<file path="src/rtl/hdlc_pkg.sv">
// Shared constants and state encoding for the HDLC-style flag framer and detector.
package hdlc_pkg;

  localparam logic [7:0] FLAG_BYTE = 8'h7E;
  localparam int         STUFF_RUN = 5;
  localparam int         ABORT_LEN = 7;

  typedef enum logic [2:0] {
    IDLE,
    OPEN,
    DATA,
    STUFF,
    CLOSE,
    ABORT
  } tx_state_t;

endpackage

</file>
<file path="src/rtl/hdlc_bit_stuffer.sv">
// Tracks the run of consecutive payload 1s and requests an inserted 0 once the
// run reaches STUFF_RUN. Flag, abort and stuff bits are not counted and clear the run.
module hdlc_bit_stuffer #(
  parameter int STUFF_RUN = 5
) (
  input  logic clk,
  input  logic reset_n,
  input  logic bit_in,
  input  logic bit_strobe,
  input  logic flag_mode,
  output logic bit_out,
  output logic insert_zero
);

  localparam int            RW       = $clog2(STUFF_RUN + 1);
  localparam logic [RW-1:0] RUN_LAST = RW'(STUFF_RUN - 1);

  logic [RW-1:0] run_cnt;

  // Run counter: counts payload 1s, any payload 0 or non-payload cycle clears it.
  always_ff @(posedge clk or negedge reset_n) begin
    if (!reset_n) begin
      run_cnt <= '0;
    end else if (flag_mode) begin
      run_cnt <= '0;
    end else if (bit_strobe) begin
      run_cnt <= bit_in ? run_cnt + 1'b1 : '0;
    end
  end

  assign bit_out     = bit_in;
  assign insert_zero = bit_strobe & ~flag_mode & bit_in & (run_cnt == RUN_LAST);

endmodule

</file>
<file path="src/rtl/hdlc_flag_tx.sv">
// Flag-delimited serial framer: opening flag(s), zero-stuffed payload, closing flag,
// or an abort sequence of 1s when the source underruns mid-frame.
//
// state | meaning
// IDLE  | line idle at 1, waiting for the first byte of a frame
// OPEN  | shifting FLAG_BYTE OPEN_FLAGS times
// DATA  | shifting the held payload byte MSB-first
// STUFF | driving one inserted 0 after a run of STUFF_RUN payload 1s
// CLOSE | shifting one closing FLAG_BYTE
// ABORT | driving ABORT_LEN 1s after an underrun
module hdlc_flag_tx #(
  parameter logic [7:0] FLAG_BYTE  = hdlc_pkg::FLAG_BYTE,
  parameter int         STUFF_RUN  = hdlc_pkg::STUFF_RUN,
  parameter int         OPEN_FLAGS = 1
) (
  input  logic       clk,
  input  logic       reset_n,
  input  logic [7:0] din,
  input  logic       din_valid,
  input  logic       din_last,
  output logic       din_ready,
  output logic       w,
  output logic       w_valid,
  output logic       busy
);

  import hdlc_pkg::*;

  localparam int            FW         = $clog2(OPEN_FLAGS + 1) + 3;
  localparam logic [FW-1:0] OPEN_LOAD  = FW'(8 * OPEN_FLAGS - 1);
  localparam logic [FW-1:0] CLOSE_LOAD = FW'(7);
  localparam logic [FW-1:0] ABORT_LOAD = FW'(ABORT_LEN - 1);

  tx_state_t     state;
  tx_state_t     state_nxt;
  logic [7:0]    hold;
  logic          hold_last;
  logic [2:0]    bit_cnt;
  logic [FW-1:0] cnt;
  logic          byte_done;
  logic          cnt_tc;
  logic          accept;
  logic          byte_end;
  logic          bit_sel;
  logic          bit_strobe;
  logic          flag_mode;
  logic          stuf_bit;
  logic          insert_zero;
  logic          w_nxt;
  logic          w_valid_nxt;

  hdlc_bit_stuffer #(
    .STUFF_RUN (STUFF_RUN)
  ) u_stuffer (
    .clk         (clk),
    .reset_n     (reset_n),
    .bit_in      (bit_sel),
    .bit_strobe  (bit_strobe),
    .flag_mode   (flag_mode),
    .bit_out     (stuf_bit),
    .insert_zero (insert_zero)
  );

  assign cnt_tc     = (cnt == '0);
  assign accept     = din_valid & din_ready;
  assign bit_strobe = (state == DATA);
  assign flag_mode  = (state != DATA);
  // A byte finishes on its bit 0, or on the stuff bit that follows bit 0.
  assign byte_end   = ((state == DATA) && (bit_cnt == 3'd0) && !insert_zero) ||
                      ((state == STUFF) && byte_done);

  // State register.
  always_ff @(posedge clk or negedge reset_n) begin
    if (!reset_n) begin
      state <= IDLE;
    end else begin
      state <= state_nxt;
    end
  end

  // Next-state decode.
  always_comb begin
    state_nxt = state;
    case (state)
      IDLE: begin
        if (accept) state_nxt = OPEN;
      end
      OPEN: begin
        if (cnt_tc) state_nxt = DATA;
      end
      DATA, STUFF: begin
        if (insert_zero) begin
          state_nxt = STUFF;
        end else if (byte_end) begin
          if (hold_last)   state_nxt = CLOSE;
          else if (accept) state_nxt = DATA;
          else             state_nxt = ABORT;
        end else begin
          state_nxt = DATA;
        end
      end
      CLOSE, ABORT: begin
        if (cnt_tc) state_nxt = IDLE;
      end
      default: state_nxt = IDLE;
    endcase
  end

  // Outputs and handshake; din_ready never looks at din_valid.
  always_comb begin
    busy        = (state != IDLE);
    w_valid_nxt = (state != IDLE);
    w_nxt       = stuf_bit;
    din_ready   = 1'b0;
    if (state == IDLE) begin
      din_ready = 1'b1;
    end else if (byte_end && !hold_last) begin
      din_ready = 1'b1;
    end
  end

  // Bit offered to the stuffer for the next line edge.
  always_comb begin
    bit_sel = 1'b1;
    case (state)
      OPEN, CLOSE: bit_sel = FLAG_BYTE[cnt[2:0]];
      DATA:        bit_sel = hold[bit_cnt];
      STUFF:       bit_sel = 1'b0;
      default:     bit_sel = 1'b1;
    endcase
  end

  // Registered line output; reset forces the idle level at once.
  always_ff @(posedge clk or negedge reset_n) begin
    if (!reset_n) begin
      w       <= 1'b1;
      w_valid <= 1'b0;
    end else begin
      w       <= w_nxt;
      w_valid <= w_valid_nxt;
    end
  end

  // Holding register and payload bit index.
  always_ff @(posedge clk or negedge reset_n) begin
    if (!reset_n) begin
      hold      <= '0;
      hold_last <= 1'b0;
      bit_cnt   <= '0;
      byte_done <= 1'b0;
    end else begin
      if (accept) begin
        hold      <= din;
        hold_last <= din_last;
        bit_cnt   <= 3'd7;
      end else if (state == DATA) begin
        bit_cnt <= bit_cnt - 3'd1;
      end
      if (state == DATA) begin
        byte_done <= (bit_cnt == 3'd0);
      end
    end
  end

  // Down-counter timing flag and abort sequences; low 3 bits index the flag MSB-first.
  always_ff @(posedge clk or negedge reset_n) begin
    if (!reset_n) begin
      cnt <= '0;
    end else if ((state == IDLE) && accept) begin
      cnt <= OPEN_LOAD;
    end else if ((state_nxt == CLOSE) && (state != CLOSE)) begin
      cnt <= CLOSE_LOAD;
    end else if ((state_nxt == ABORT) && (state != ABORT)) begin
      cnt <= ABORT_LOAD;
    end else if (!cnt_tc) begin
      cnt <= cnt - 1'b1;
    end
  end

endmodule
</file>
<file path="config.mk">
export PLATFORM = ihp-sg13g2
export DESIGN_NAME = hdlc_flag_tx
export DESIGN_NICKNAME = d
export VERILOG_FILES = /design/src/rtl/hdlc_pkg.sv /design/src/rtl/hdlc_bit_stuffer.sv /design/src/rtl/hdlc_flag_tx.sv
export SDC_FILE = /design/constraint.sdc
export NUM_CORES = 1
export LEC_CHECK = 0
export BUFFER_PORTS_ARGS = -buffer_cell sg13g2_buf_2
export CORE_MARGIN = 25
export CORE_UTILIZATION = 35
export CTS_CLUSTER_DIAMETER = 80
export DETAILED_ROUTE_END_ITERATION = 16
export PLACE_DENSITY = 0.53
export SLEW_MARGIN = 20
export SYNTH_ARGS = -nofsm -noshare
export SYNTH_HDL_FRONTEND = slang
export SYNTH_HIERARCHICAL = 1
export SYNTH_SLANG_ARGS = --single-unit
</file>
<file path="constraint.sdc">
create_clock -name clk -period 1.8 [get_ports clk]
set_input_delay 0.36 -clock clk [delete_from_list [all_inputs] [get_ports clk]]
set_output_delay 0.36 -clock clk [all_outputs]
set_load 0.02 [all_outputs]
</file>
==> impl_summary.txt, run 1 <==
----------------------------------------------------
[Cells and area]
  Nets ... 180
  Multi-input gate area ... 0.00107 mm²
  Relative area change from synthesis to final layout ... 14.4%
  Area taken by flip-flops and latches ... about 0.0012 mm²
  Diode count ... 0
  Share of layout cells above drive strength 1 ... 23.1%
  Number of fill cells ... 415

[Drt]
  Initial DRC Count ... 56
  Remaining routing DRC violations ... 0
  Sum of routed wire length over all layers ... 4030 µm
  Number of vias per cell after detailed routing ... 6.00
  Pre-Repair DR Iteration Count ... 4
  Remaining antenna violation count ... 0
  Via count ... 1014
  Routed len/inst ... 23.8 µm

[Placed design]
  HPWL after detailed placement ... 3140 µm
  Post-Place Setup Slack ... -1.25 ps
  Buffers added on ports ... 15
  Routability Congestion ... roughly 0.47

[Timing]
  Count of final setup violators ... 4
  Final worst path period need ... 1890 ps
  Number of failing hold endpoints at the final stage ... 0
  Final Slew Violations ... 0
  Peak Freq ... around 530 MHz
  Final clock period utilization by the worst path ... 105%
  Pins over their fanout limit ... 0
  Setup slack of the critical path after layout ... -88.4 ps
  Measured slew at the worst slew-check pin ... 235 ps
  Max-slew headroom ... 90.6%
  Final Hold Slack ... approximately 300 ps
  Post-route setup TNS ... -162 ps
  Unrepaired setup endpoints after global routing ... yes
  Max Clock Skew ... 5.82 ps

[Pwr]
  Pwr/cell area ... 773 mW/mm²
  Peak supply drop ... between 10000 and 15000 µV
  Reported leakage power ... 246 nW

[Worst setup path]
  CP endpoint kind ... output pin
  Cells along the critical path ... mux4_1 > nor2b_1 > a21oi_1 > o21ai_1 > nor2b_2 > nand3_1 > nor3_2 > nor2_1 > nand4_1 > o21ai_1 > buf_2
  CP required ... 1440 ps
  Data arrival time of the critical path ... between 1500 and 2000 ps
  Cell seen most often among critical-path stages ... o21ai_1
  Worst Path Max Fanout ... 3
  Critical-path top delay cell ... dfrbpq_2
  Startpoint-to-endpoint class of the critical path ... register to output pin
  Stage delay of the slowest cell on the critical path ... 200 ps
  Critical path startpoint category ... register

[Global routing]
  Number of antenna violations at the first check in global routing ... 0
  Overflow left after global routing ... 0
  Overall Global Routing Usage ... 3.34%
  Via count of the first global-routing pass ... 1060
  Pin count of the biggest net entering global routing ... 9
  First-pass GRT wire length ... around 6600 µm

[Clock tree]
  Clock tree root driver cell ... buf_4
  Count of H-tree levels built during CTS ... 2
  Clock latency at the later pin of the worst-skew pair ... 190 ps
  CTS tree ... built
  TritonCTS buffer count ... 5
  Post-CTS clock slew at the launch and capture registers of the worst setup and hold paths ... 50 ps
  Clk sink count ... 25
  Worst-case clock buffer depth ... 2

[Synthesis]
  Mean instance size in the synthesized netlist ... 18.8 µm²
  Share of Yosys cell area claimed by the top area cell type ... 51.0%
  Instance count of the mapped netlist ... 128
  Yosys top cell by area ... dfrbpq_1
  Seq/Total Area, Yosys ... 51.0%
  Syn. warnings ... 4
  Netlist area before placement ... 0.00240 mm²
  Net count of the mapped netlist ... 140
  Number of storage elements in the synthesis netlist ... 25
  Post-synth top cells ... dfrbpq_1, a21oi_1, mux2_1, nand2_1
  Distinct cell type count after synthesis ... 33
  Most area-consuming cells after synthesis ... dfrbpq_1, mux2_1, a21oi_1, mux4_1, o21ai_1
  Most frequent cell after synthesis ... dfrbpq_1
  Post-synth top flop ... dfrbpq_1

[Run status]
  Violated checks ... setup timing
  Status ... finished with violations

[Floorplanning]
  Number of placed I/O pins ... 16
  Full die area ... 0.0176 mm²
  Die width ... 133 µm
  Core area ... 0.00652 mm²
  Vert. Die Dim ... around 130 µm
  Well Taps ... 0
  Floorplan row count ... 21
  Starting utilization of the core area ... between 30% and 40%

[Flow run]
  Max Cap Viol ... 0

[Worst hold path]
  Hold WC Path Type ... register to register

----------------------------------------------------
[cells by family after synthesis]
group,after synthesis,synth area share [%]
simple gates,51,21.2
compound gates,26,10.8
flops,25,51.0
mux,11,9.97
xor+xnor,3,1.81
buf+inv,12,5.21
[stage by stage]
| step | area [µm²] | instances | power, mW | utilization (%) |
|---|---|---|---|---|
| global route | 2750 | 169 | 2.26 | 42.2 |
| global placement | 2580 | 153 | 1.84 | 39.5 |
| detailed placement | 2580 | 153 | 1.85 | 39.5 |
| CTS | 2690 | 164 | 2.09 | 41.2 |
| finish | 2750 | 169 | 2.12 | 42.2 |
| floorplan | 2410 | 128 | 1.69 | - |
[worst max-delay path: cells and delay by family, from the launching register on]
kind,cells,cell delay [ps]
compound gates,3,250
buf+inv,1,120
simple gates,6,550
mux,1,200
flops,1,200
[sequential cells by signal (all words and copies together), names as in the netlist]
| signal | count |
|---|---|
| hold | 8 |
| w | 1 |
| u_stuffer/run_cnt | 3 |
| cnt | 4 |
| bit_cnt | 3 |
| byte_done | 1 |
| w_valid | 1 |
| hold_last | 1 |
| state | 3 |
[power breakdown]
group	switching, mW	internal, mW
clock network	0.124	0.108
logic	0.341	0.382
registers	0.118	1.05
[cell usage in the layout (no fill, tap or decap), types with 2 or more instances in the layout]
master     n
a21oi_1    8
a21oi_2    2
a221oi_1   2
a22oi_1    5
and2_1     4
buf_1     18
buf_2     18
buf_4      5
dfrbpq_1  22
dfrbpq_2   3
inv_1     11
mux2_1     9
mux4_1     2
nand2_1    9
nand2b_1   2
nand3_1    3
nand4_1    2
nor2_1     7
nor2b_1    6
nor3_2     3
o21ai_1    8
or2_1      3
or4_1      2
xnor2_1    2
[path summary, 6_finish.rpt]
check / to / slack [ps] / from / cells past startpoint
min: cnt[3]$_DFFE_PN0P_ / 310 / cnt[3]$_DFFE_PN0P_ / 1
max reg2reg: cnt[2]$_DFFE_PN0P_ / -30 / bit_cnt[0]$_DFFE_PN0P_ / 13
max in group asynchronous: bit_cnt[0]$_DFFE_PN0P_ / 1100 / reset_n / 2
min reg2reg: cnt[3]$_DFFE_PN0P_ / 310 / cnt[3]$_DFFE_PN0P_ / 1
max: din_ready / -90 / bit_cnt[0]$_DFFE_PN0P_ / 11
min in group asynchronous: hold[5]$_DFFE_PN0P_ / 390 / reset_n / 1
[routing by layer]
layer	track usage, %	routed length (µm)	vias up
Metal4	0.104	79	0
Metal5	0	0	-
Metal3	5.40	1700	12
Metal2	8.20	2250	444
Metal1	-	-	558
[timing repair]
item | CTS | global route
setup buffers | 3 | 6
hold buffers | 0 | 0
gates resized for setup | 0 | 8
pin swaps | 4 | 6
endpoints found under the setup margin | 2 | 17
[cell type report]
cell class | count | area share, %
inverters | 8 | 1.59
clock buffers | 5 | 2.64
flip-flops and latches | 25 | 44.8
clock inverters | 3 | 0.594
multi-input cells | 91 | 38.8
repair buffers | 37 | 11.6
Note: power is estimated with default switching activity, not from simulation.
==> run 2: changes to the inputs <==
--- a/config.mk
+++ b/config.mk
@@ -10,7 +10,9 @@
 export CORE_UTILIZATION = 35
 export CTS_CLUSTER_DIAMETER = 80
 export DETAILED_ROUTE_END_ITERATION = 16
+export GPL_ROUTABILITY_DRIVEN = 0
 export PLACE_DENSITY = 0.53
+export RECOVER_POWER = 100
 export SLEW_MARGIN = 20
 export SYNTH_ARGS = -nofsm -noshare
 export SYNTH_HDL_FRONTEND = slang
==> impl_summary.txt, run 2 (synthesis gave the netlist of run 1 again) <==
----------------------------------------------------
[Floorplanning]
  Well Taps ... 0
  Core area ... 0.00652 mm²
  Full die area ... about 0.018 mm²
  Number of placed I/O pins ... 16
  Vert. Die Dim ... 133 µm
  Starting utilization of the core area ... 36.9%
  Die width ... 133 µm
  Floorplan row count ... 21

[Cells and area]
  Diode count ... 0
  Number of fill cells ... 418
  Commonest cells after routing, fill and taps aside ... dfrbpq_1, buf_1, buf_2, inv_1
  Biggest registers after layout ... hold (8), cnt (4)
  Core occupancy in the finished layout ... 42.0%
  Relative area change from synthesis to final layout ... 14.0%
  Post-route design area ... roughly 0.0027 mm²
  Top reg by flops ... hold
  Nets ... 180
  Share of layout cells above drive strength 1 ... 20.7%
  Max FFs per register ... 8

[Clock tree]
  Clk sink count ... 25
  TritonCTS buffer count ... 5
  Hold Buf Count CTS ... 0
  Worst-case clock buffer depth ... 2
  Count of H-tree levels built during CTS ... 2
  Clock tree root driver cell ... buf_4
  Post-CTS clock slew at the launch and capture registers of the worst setup and hold paths ... 50 ps
  Clock latency at the later pin of the worst-skew pair ... 190 ps
  CTS tree ... built

[Flow run]
  Max Cap Viol ... 0

[Worst setup path]
  Cell depth of the worst flop-to-flop path ... 13
  Data arrival time of the critical path ... 1530 ps
  Capturing element of the worst setup path ... din_ready
  Worst reg2reg setup slack ... -30 ps
  Startpoint-to-endpoint class of the critical path ... register to output pin
  Endpoint of the worst-slack reg-to-reg timing path ... cnt[2]$_DFFE_PN0P_
  Worst Path Max Fanout ... 3
  Critical register-to-register path startpoint ... bit_cnt[0]$_DFFE_PN0P_
  CP endpoint kind ... output pin
  Source of the critical timing path ... bit_cnt[0]$_DFFE_PN0P_
  CP required ... 1440 ps
  Critical path startpoint category ... register

[Drt]
  Routed len/inst ... around 24 µm
  Pre-Repair DR Iteration Count ... 4
  Remaining routing DRC violations ... 0
  Sum of routed wire length over all layers ... 4020 µm
  Remaining antenna violation count ... 0
  Number of vias per cell after detailed routing ... 5.98
  Via count ... 1011
  Initial DRC Count ... 81

[Global routing]
  First-pass GRT wire length ... 6560 µm
  Overall Global Routing Usage ... 3.34%
  Number of antenna violations at the first check in global routing ... 0
  Via count of the first global-routing pass ... 1060
  Pin count of the biggest net entering global routing ... 9
  Overflow left after global routing ... 0

[Timing]
  Final worst path period need ... approximately 1900 ps
  Final clock period utilization by the worst path ... 105%
  Peak Freq ... 530 MHz
  Max Clock Skew ... 5.51 ps
  Pins over their fanout limit ... 0
  Number of failing hold endpoints at the final stage ... 0
  Unrepaired setup endpoints after global routing ... yes
  Setup slack of the critical path after layout ... -87.1 ps
  Measured slew at the worst slew-check pin ... roughly 230 ps
  Max-slew headroom ... 90.7%
  Count of final setup violators ... 4
  Final Slew Violations ... 0

[Run status]
  Status ... finished with violations
  Violated checks ... setup timing

[Worst hold path]
  Hold WC Path Type ... register to register

[Placed design]
  HPWL after detailed placement ... 3140 µm
  Instance area after placement ... 0.00258 mm²
  Post-Place Setup Slack ... -1.25 ps
  Buffers added on ports ... 15

[Pwr]
  Peak supply drop ... 11900 µV
  Pwr/cell area ... 773 mW/mm²
  Reported leakage power ... 245 nW

----------------------------------------------------
run 2: cell count changes in the layout (fill, tap and decap cells not counted):
| cell | change |
|---|---|
| buf_2 | -4 |
| buf_1 | +4 |
run 2: where the power goes:
| part | internal [mW] | total, mW | switching, mW |
|---|---|---|---|
| logic | 0.375 | 0.716 | 0.342 |
| clock network | 0.108 | 0.232 | 0.124 |
| registers | 1.05 | 1.17 | 0.118 |
run 2: cell type report:
cell class	instances	area, µm²	share of cell area (%)
timing repair buffer	37	310	11.3
sequential	25	1230	44.9
clock inverter	3	16.3	0.596
inverter	8	43.5	1.59
multi-input combinational	91	1070	38.9
clock buffer	5	72.6	2.65
run 2: critical path, stage by stage, from the launching register on:
cell      delay [ps]
dfrbpq_2         200
mux4_1           200
nor2b_1           90
a21oi_1           40
o21ai_1          130
nor2b_2          150
nand3_1           90
nor3_2           120
nor2_1            50
nand4_1           50
o21ai_1           80
buf_2            120
run 2: timing repair:
action,in CTS,in global routing
setup buffers,3,6
setup endpoints to repair,2,17
resized for setup,0,8
pin swaps,4,6
run 2: worst min-delay path by stage:
stage               slack (ps)                from                  to  cells after the start
floorplan                  270  cnt[3]$_DFFE_PN0P_  cnt[3]$_DFFE_PN0P_                      1
global placement           290  cnt[3]$_DFFE_PN0P_  cnt[3]$_DFFE_PN0P_                      1
detailed placement         290  cnt[3]$_DFFE_PN0P_  cnt[3]$_DFFE_PN0P_                      1
CTS                        310  cnt[3]$_DFFE_PN0P_  cnt[3]$_DFFE_PN0P_                      1
global route               320  cnt[3]$_DFFE_PN0P_  cnt[3]$_DFFE_PN0P_                      1
finish                     310  cnt[3]$_DFFE_PN0P_  cnt[3]$_DFFE_PN0P_                      1
run 2: per-stage QoR:
step                std cells  power [mW]  setup TNS, ps  hold WS, ps
finish                    169        2.12           -159          306
global placement          153        1.84              0          290
CTS                       164        2.09           -234          309
detailed placement        153        1.85          -1.25          295
global route              169        2.26          -1530          323
floorplan                 128        1.69           -259          271
run 2: layer usage:
| metal | wire length, µm | vias up | global-route usage (%) |
|---|---|---|---|
| Metal1 | - | 559 | - |
| Metal2 | 2230 | 442 | 8.20 |
| Metal3 | 1710 | 10 | 5.40 |
| Metal4 | 79 | 0 | 0.104 |
| Metal5 | 0 | - | 0 |
==> run 3: changes to the inputs <==
==> constraint.sdc (replaced) <==
create_clock -name clk -period 1.8 [get_ports clk]
set_input_delay 0.09 -clock clk [delete_from_list [all_inputs] [get_ports clk]]
set_output_delay 0.09 -clock clk [all_outputs]
set_load 0.02 [all_outputs]
==> impl_summary.txt, run 3 (synthesis gave the netlist of run 1 again) <==
----------------------------------------------------
[Drt]
  Metal4 wire length ... 26 µm
  WL Metal3 ... 1670 µm
  Remaining routing DRC violations ... 0
  Remaining antenna violation count ... 0
  Initial DRC Count ... 90
  Pre-Repair DR Iteration Count ... 4
  Via count ... approximately 1000
  Routed len/inst ... about 23 µm
  Routed Metal2 length ... 2110 µm
  Sum of routed wire length over all layers ... about 3800 µm
  Number of vias per cell after detailed routing ... 6.01

[Timing]
  Final clock period utilization by the worst path ... 99.3%
  Peak Freq ... 559 MHz
  Max-slew headroom ... 89.6%
  Max Clock Skew ... 4.13 ps
  Pins over their fanout limit ... 0
  Number of failing hold endpoints at the final stage ... 0
  Final worst path period need ... 1790 ps
  Measured slew at the worst slew-check pin ... 261 ps
  Unrepaired setup endpoints after global routing ... yes
  Final Hold Slack ... around 65 ps
  Count of final setup violators ... 0
  Setup slack of the critical path after layout ... 12.5 ps
  Final Slew Violations ... 0

[Cells and area]
  Relative area change from synthesis to final layout ... 12.5%
  Top reg by flops ... hold
  Commonest cells after routing, fill and taps aside ... dfrbpq_1, buf_1, inv_1, buf_2
  Share of layout cells above drive strength 1 ... roughly 17%
  Post-route design area ... 0.00270 mm²
  Most frequent standard cell in the layout excluding fill and tap cells ... dfrbpq_1
  Nets ... 177
  Diode count ... 0
  Max FFs per register ... 8
  Biggest registers after layout ... hold (8), cnt (4)

[Placed design]
  Post-Place Setup Slack ... -9.07 ps
  Instance area after placement ... 0.00256 mm²
  Buffers added on ports ... 15
  HPWL after detailed placement ... 2930 µm

[Worst hold path]
  Count of cells along the worst hold path ... 3
  Worst Hold End ... hold_last$_DFFE_PN0P_
  Hold WC Path Type ... input port to register
  HP Start ... din_last

[Clock tree]
  Clk sink count ... 25
  CTS tree ... built
  Clock latency at the later pin of the worst-skew pair ... 190 ps
  TritonCTS buffer count ... 5
  Post-CTS clock slew at the launch and capture registers of the worst setup and hold paths ... 50 ps
  Clock tree root driver cell ... buf_4
  Count of H-tree levels built during CTS ... 2
  Worst-case clock buffer depth ... 2

[Floorplanning]
  Starting utilization of the core area ... between 30% and 40%
  Vert. Die Dim ... around 130 µm
  Die width ... 133 µm
  Well Taps ... 0
  Number of placed I/O pins ... 16
  Full die area ... 0.0176 mm²
  Floorplan row count ... 21
  Core area ... 0.00652 mm²

[Pwr]
  Peak supply drop ... 4890 µV
  Pwr/cell area ... 769 mW/mm²
  Design Power ... 2.08 mW
  Reported leakage power ... about 250 nW

[Worst setup path]
  Endpoint of the worst-slack reg-to-reg timing path ... cnt[2]$_DFFE_PN0P_
  Stage delay of the slowest cell on the critical path ... roughly 200 ps
  Worst reg2reg setup slack ... approximately 13 ps
  Data arrival time of the critical path ... roughly 1900 ps
  Worst Path Max Fanout ... 4
  Startpoint-to-endpoint class of the critical path ... register to register
  Critical-path top delay cell ... dfrbpq_2
  Cells along the critical path ... mux4_1 > nor2b_2 > a21oi_2 > o21ai_1 > nor2b_2 > nand3_1 > nor3_2 > inv_1 > a221oi_1 > a221oi_1 > a22oi_1 > a21oi_1
  Source of the critical timing path ... bit_cnt[0]$_DFFE_PN0P_
  Critical path startpoint category ... register
  CP required ... 1870 ps
  Cell depth of the worst flop-to-flop path ... 12
  Critical register-to-register path startpoint ... bit_cnt[0]$_DFFE_PN0P_
  CP endpoint kind ... register

[Global routing]
  Pin count of the biggest net entering global routing ... 9
  Via count of the first global-routing pass ... 1047
  Overall Global Routing Usage ... 3.24%
  Number of antenna violations at the first check in global routing ... 0
  Overflow left after global routing ... 0
  First-pass GRT wire length ... 6240 µm

[Flow run]
  Max Cap Viol ... 0

[Run status]
  Status ... completed

----------------------------------------------------
## run 3: cell types whose count changed in the layout (fill, tap and decap cells not counted), sizes merged
cell,previous run,this run
buf,42,39
## run 3: per-layer routing
metal	part of all wire (%)	vias up	track usage, %
Metal2	55	439	8.25
Metal3	44	11	5.06
Metal4	0.68	0	0
Metal1	-	547	-
Metal5	0	-	0
## run 3: worst max-delay path, delay by kind of cell, from the launching register on
kind	cells	cell delay [ps]
flip-flops	1	200
AO/OA/AOI/OAI	6	690
multiplexers	1	200
AND/OR/NAND/NOR	4	510
buffers and inverters	1	70
## run 3: per-stage QoR
step,TNS (ps),instances,utilization (%)
CTS,0,161,40.7
global placement,0,153,39.3
finish,0,166,41.5
detailed placement,-15.3,153,39.3
global route,-1690,166,41.5
floorplan,-259,128,-
## run 3: repair_timing
| action | in CTS | in global routing |
|---|---|---|
| pin swaps | 1 | 6 |
| setup buffers | 0 | 5 |
| gates resized for setup | 0 | 6 |
| endpoints found under the hold margin | 0 | 0 |
| endpoints found under the setup margin | 3 | 14 |
| hold buffers | 0 | 0 |
## run 3: final cells by class
type / instances / area (µm²)
clock buffers: 5 / 72.6
clock inverters: 3 / 16.3
fillers: 414 / 3810
inverters: 8 / 43.5
multi-input cells: 91 / 1050
flip-flops and latches: 25 / 1230
repair buffers: 34 / 290
## run 3: power breakdown
part,switching [mW],internal [mW]
sequential,0.110,1.05
combinational,0.332,0.362
clock,0.119,0.108
## run 3: worst max path at each step
stage | endpoint | slack (ps)
2_1_floorplan | hold[3]$_DFFE_PN0P_ | -40
3_3_place_gp | cnt[2]$_DFFE_PN0P_ | 20
3_5_place_dp | cnt[0]$_DFFE_PN0P_ | -9
4_1_cts | cnt[2]$_DFFE_PN0P_ | 6
5_1_grt | cnt[1]$_DFFE_PN0P_ | -170
6_report | cnt[2]$_DFFE_PN0P_ | 10
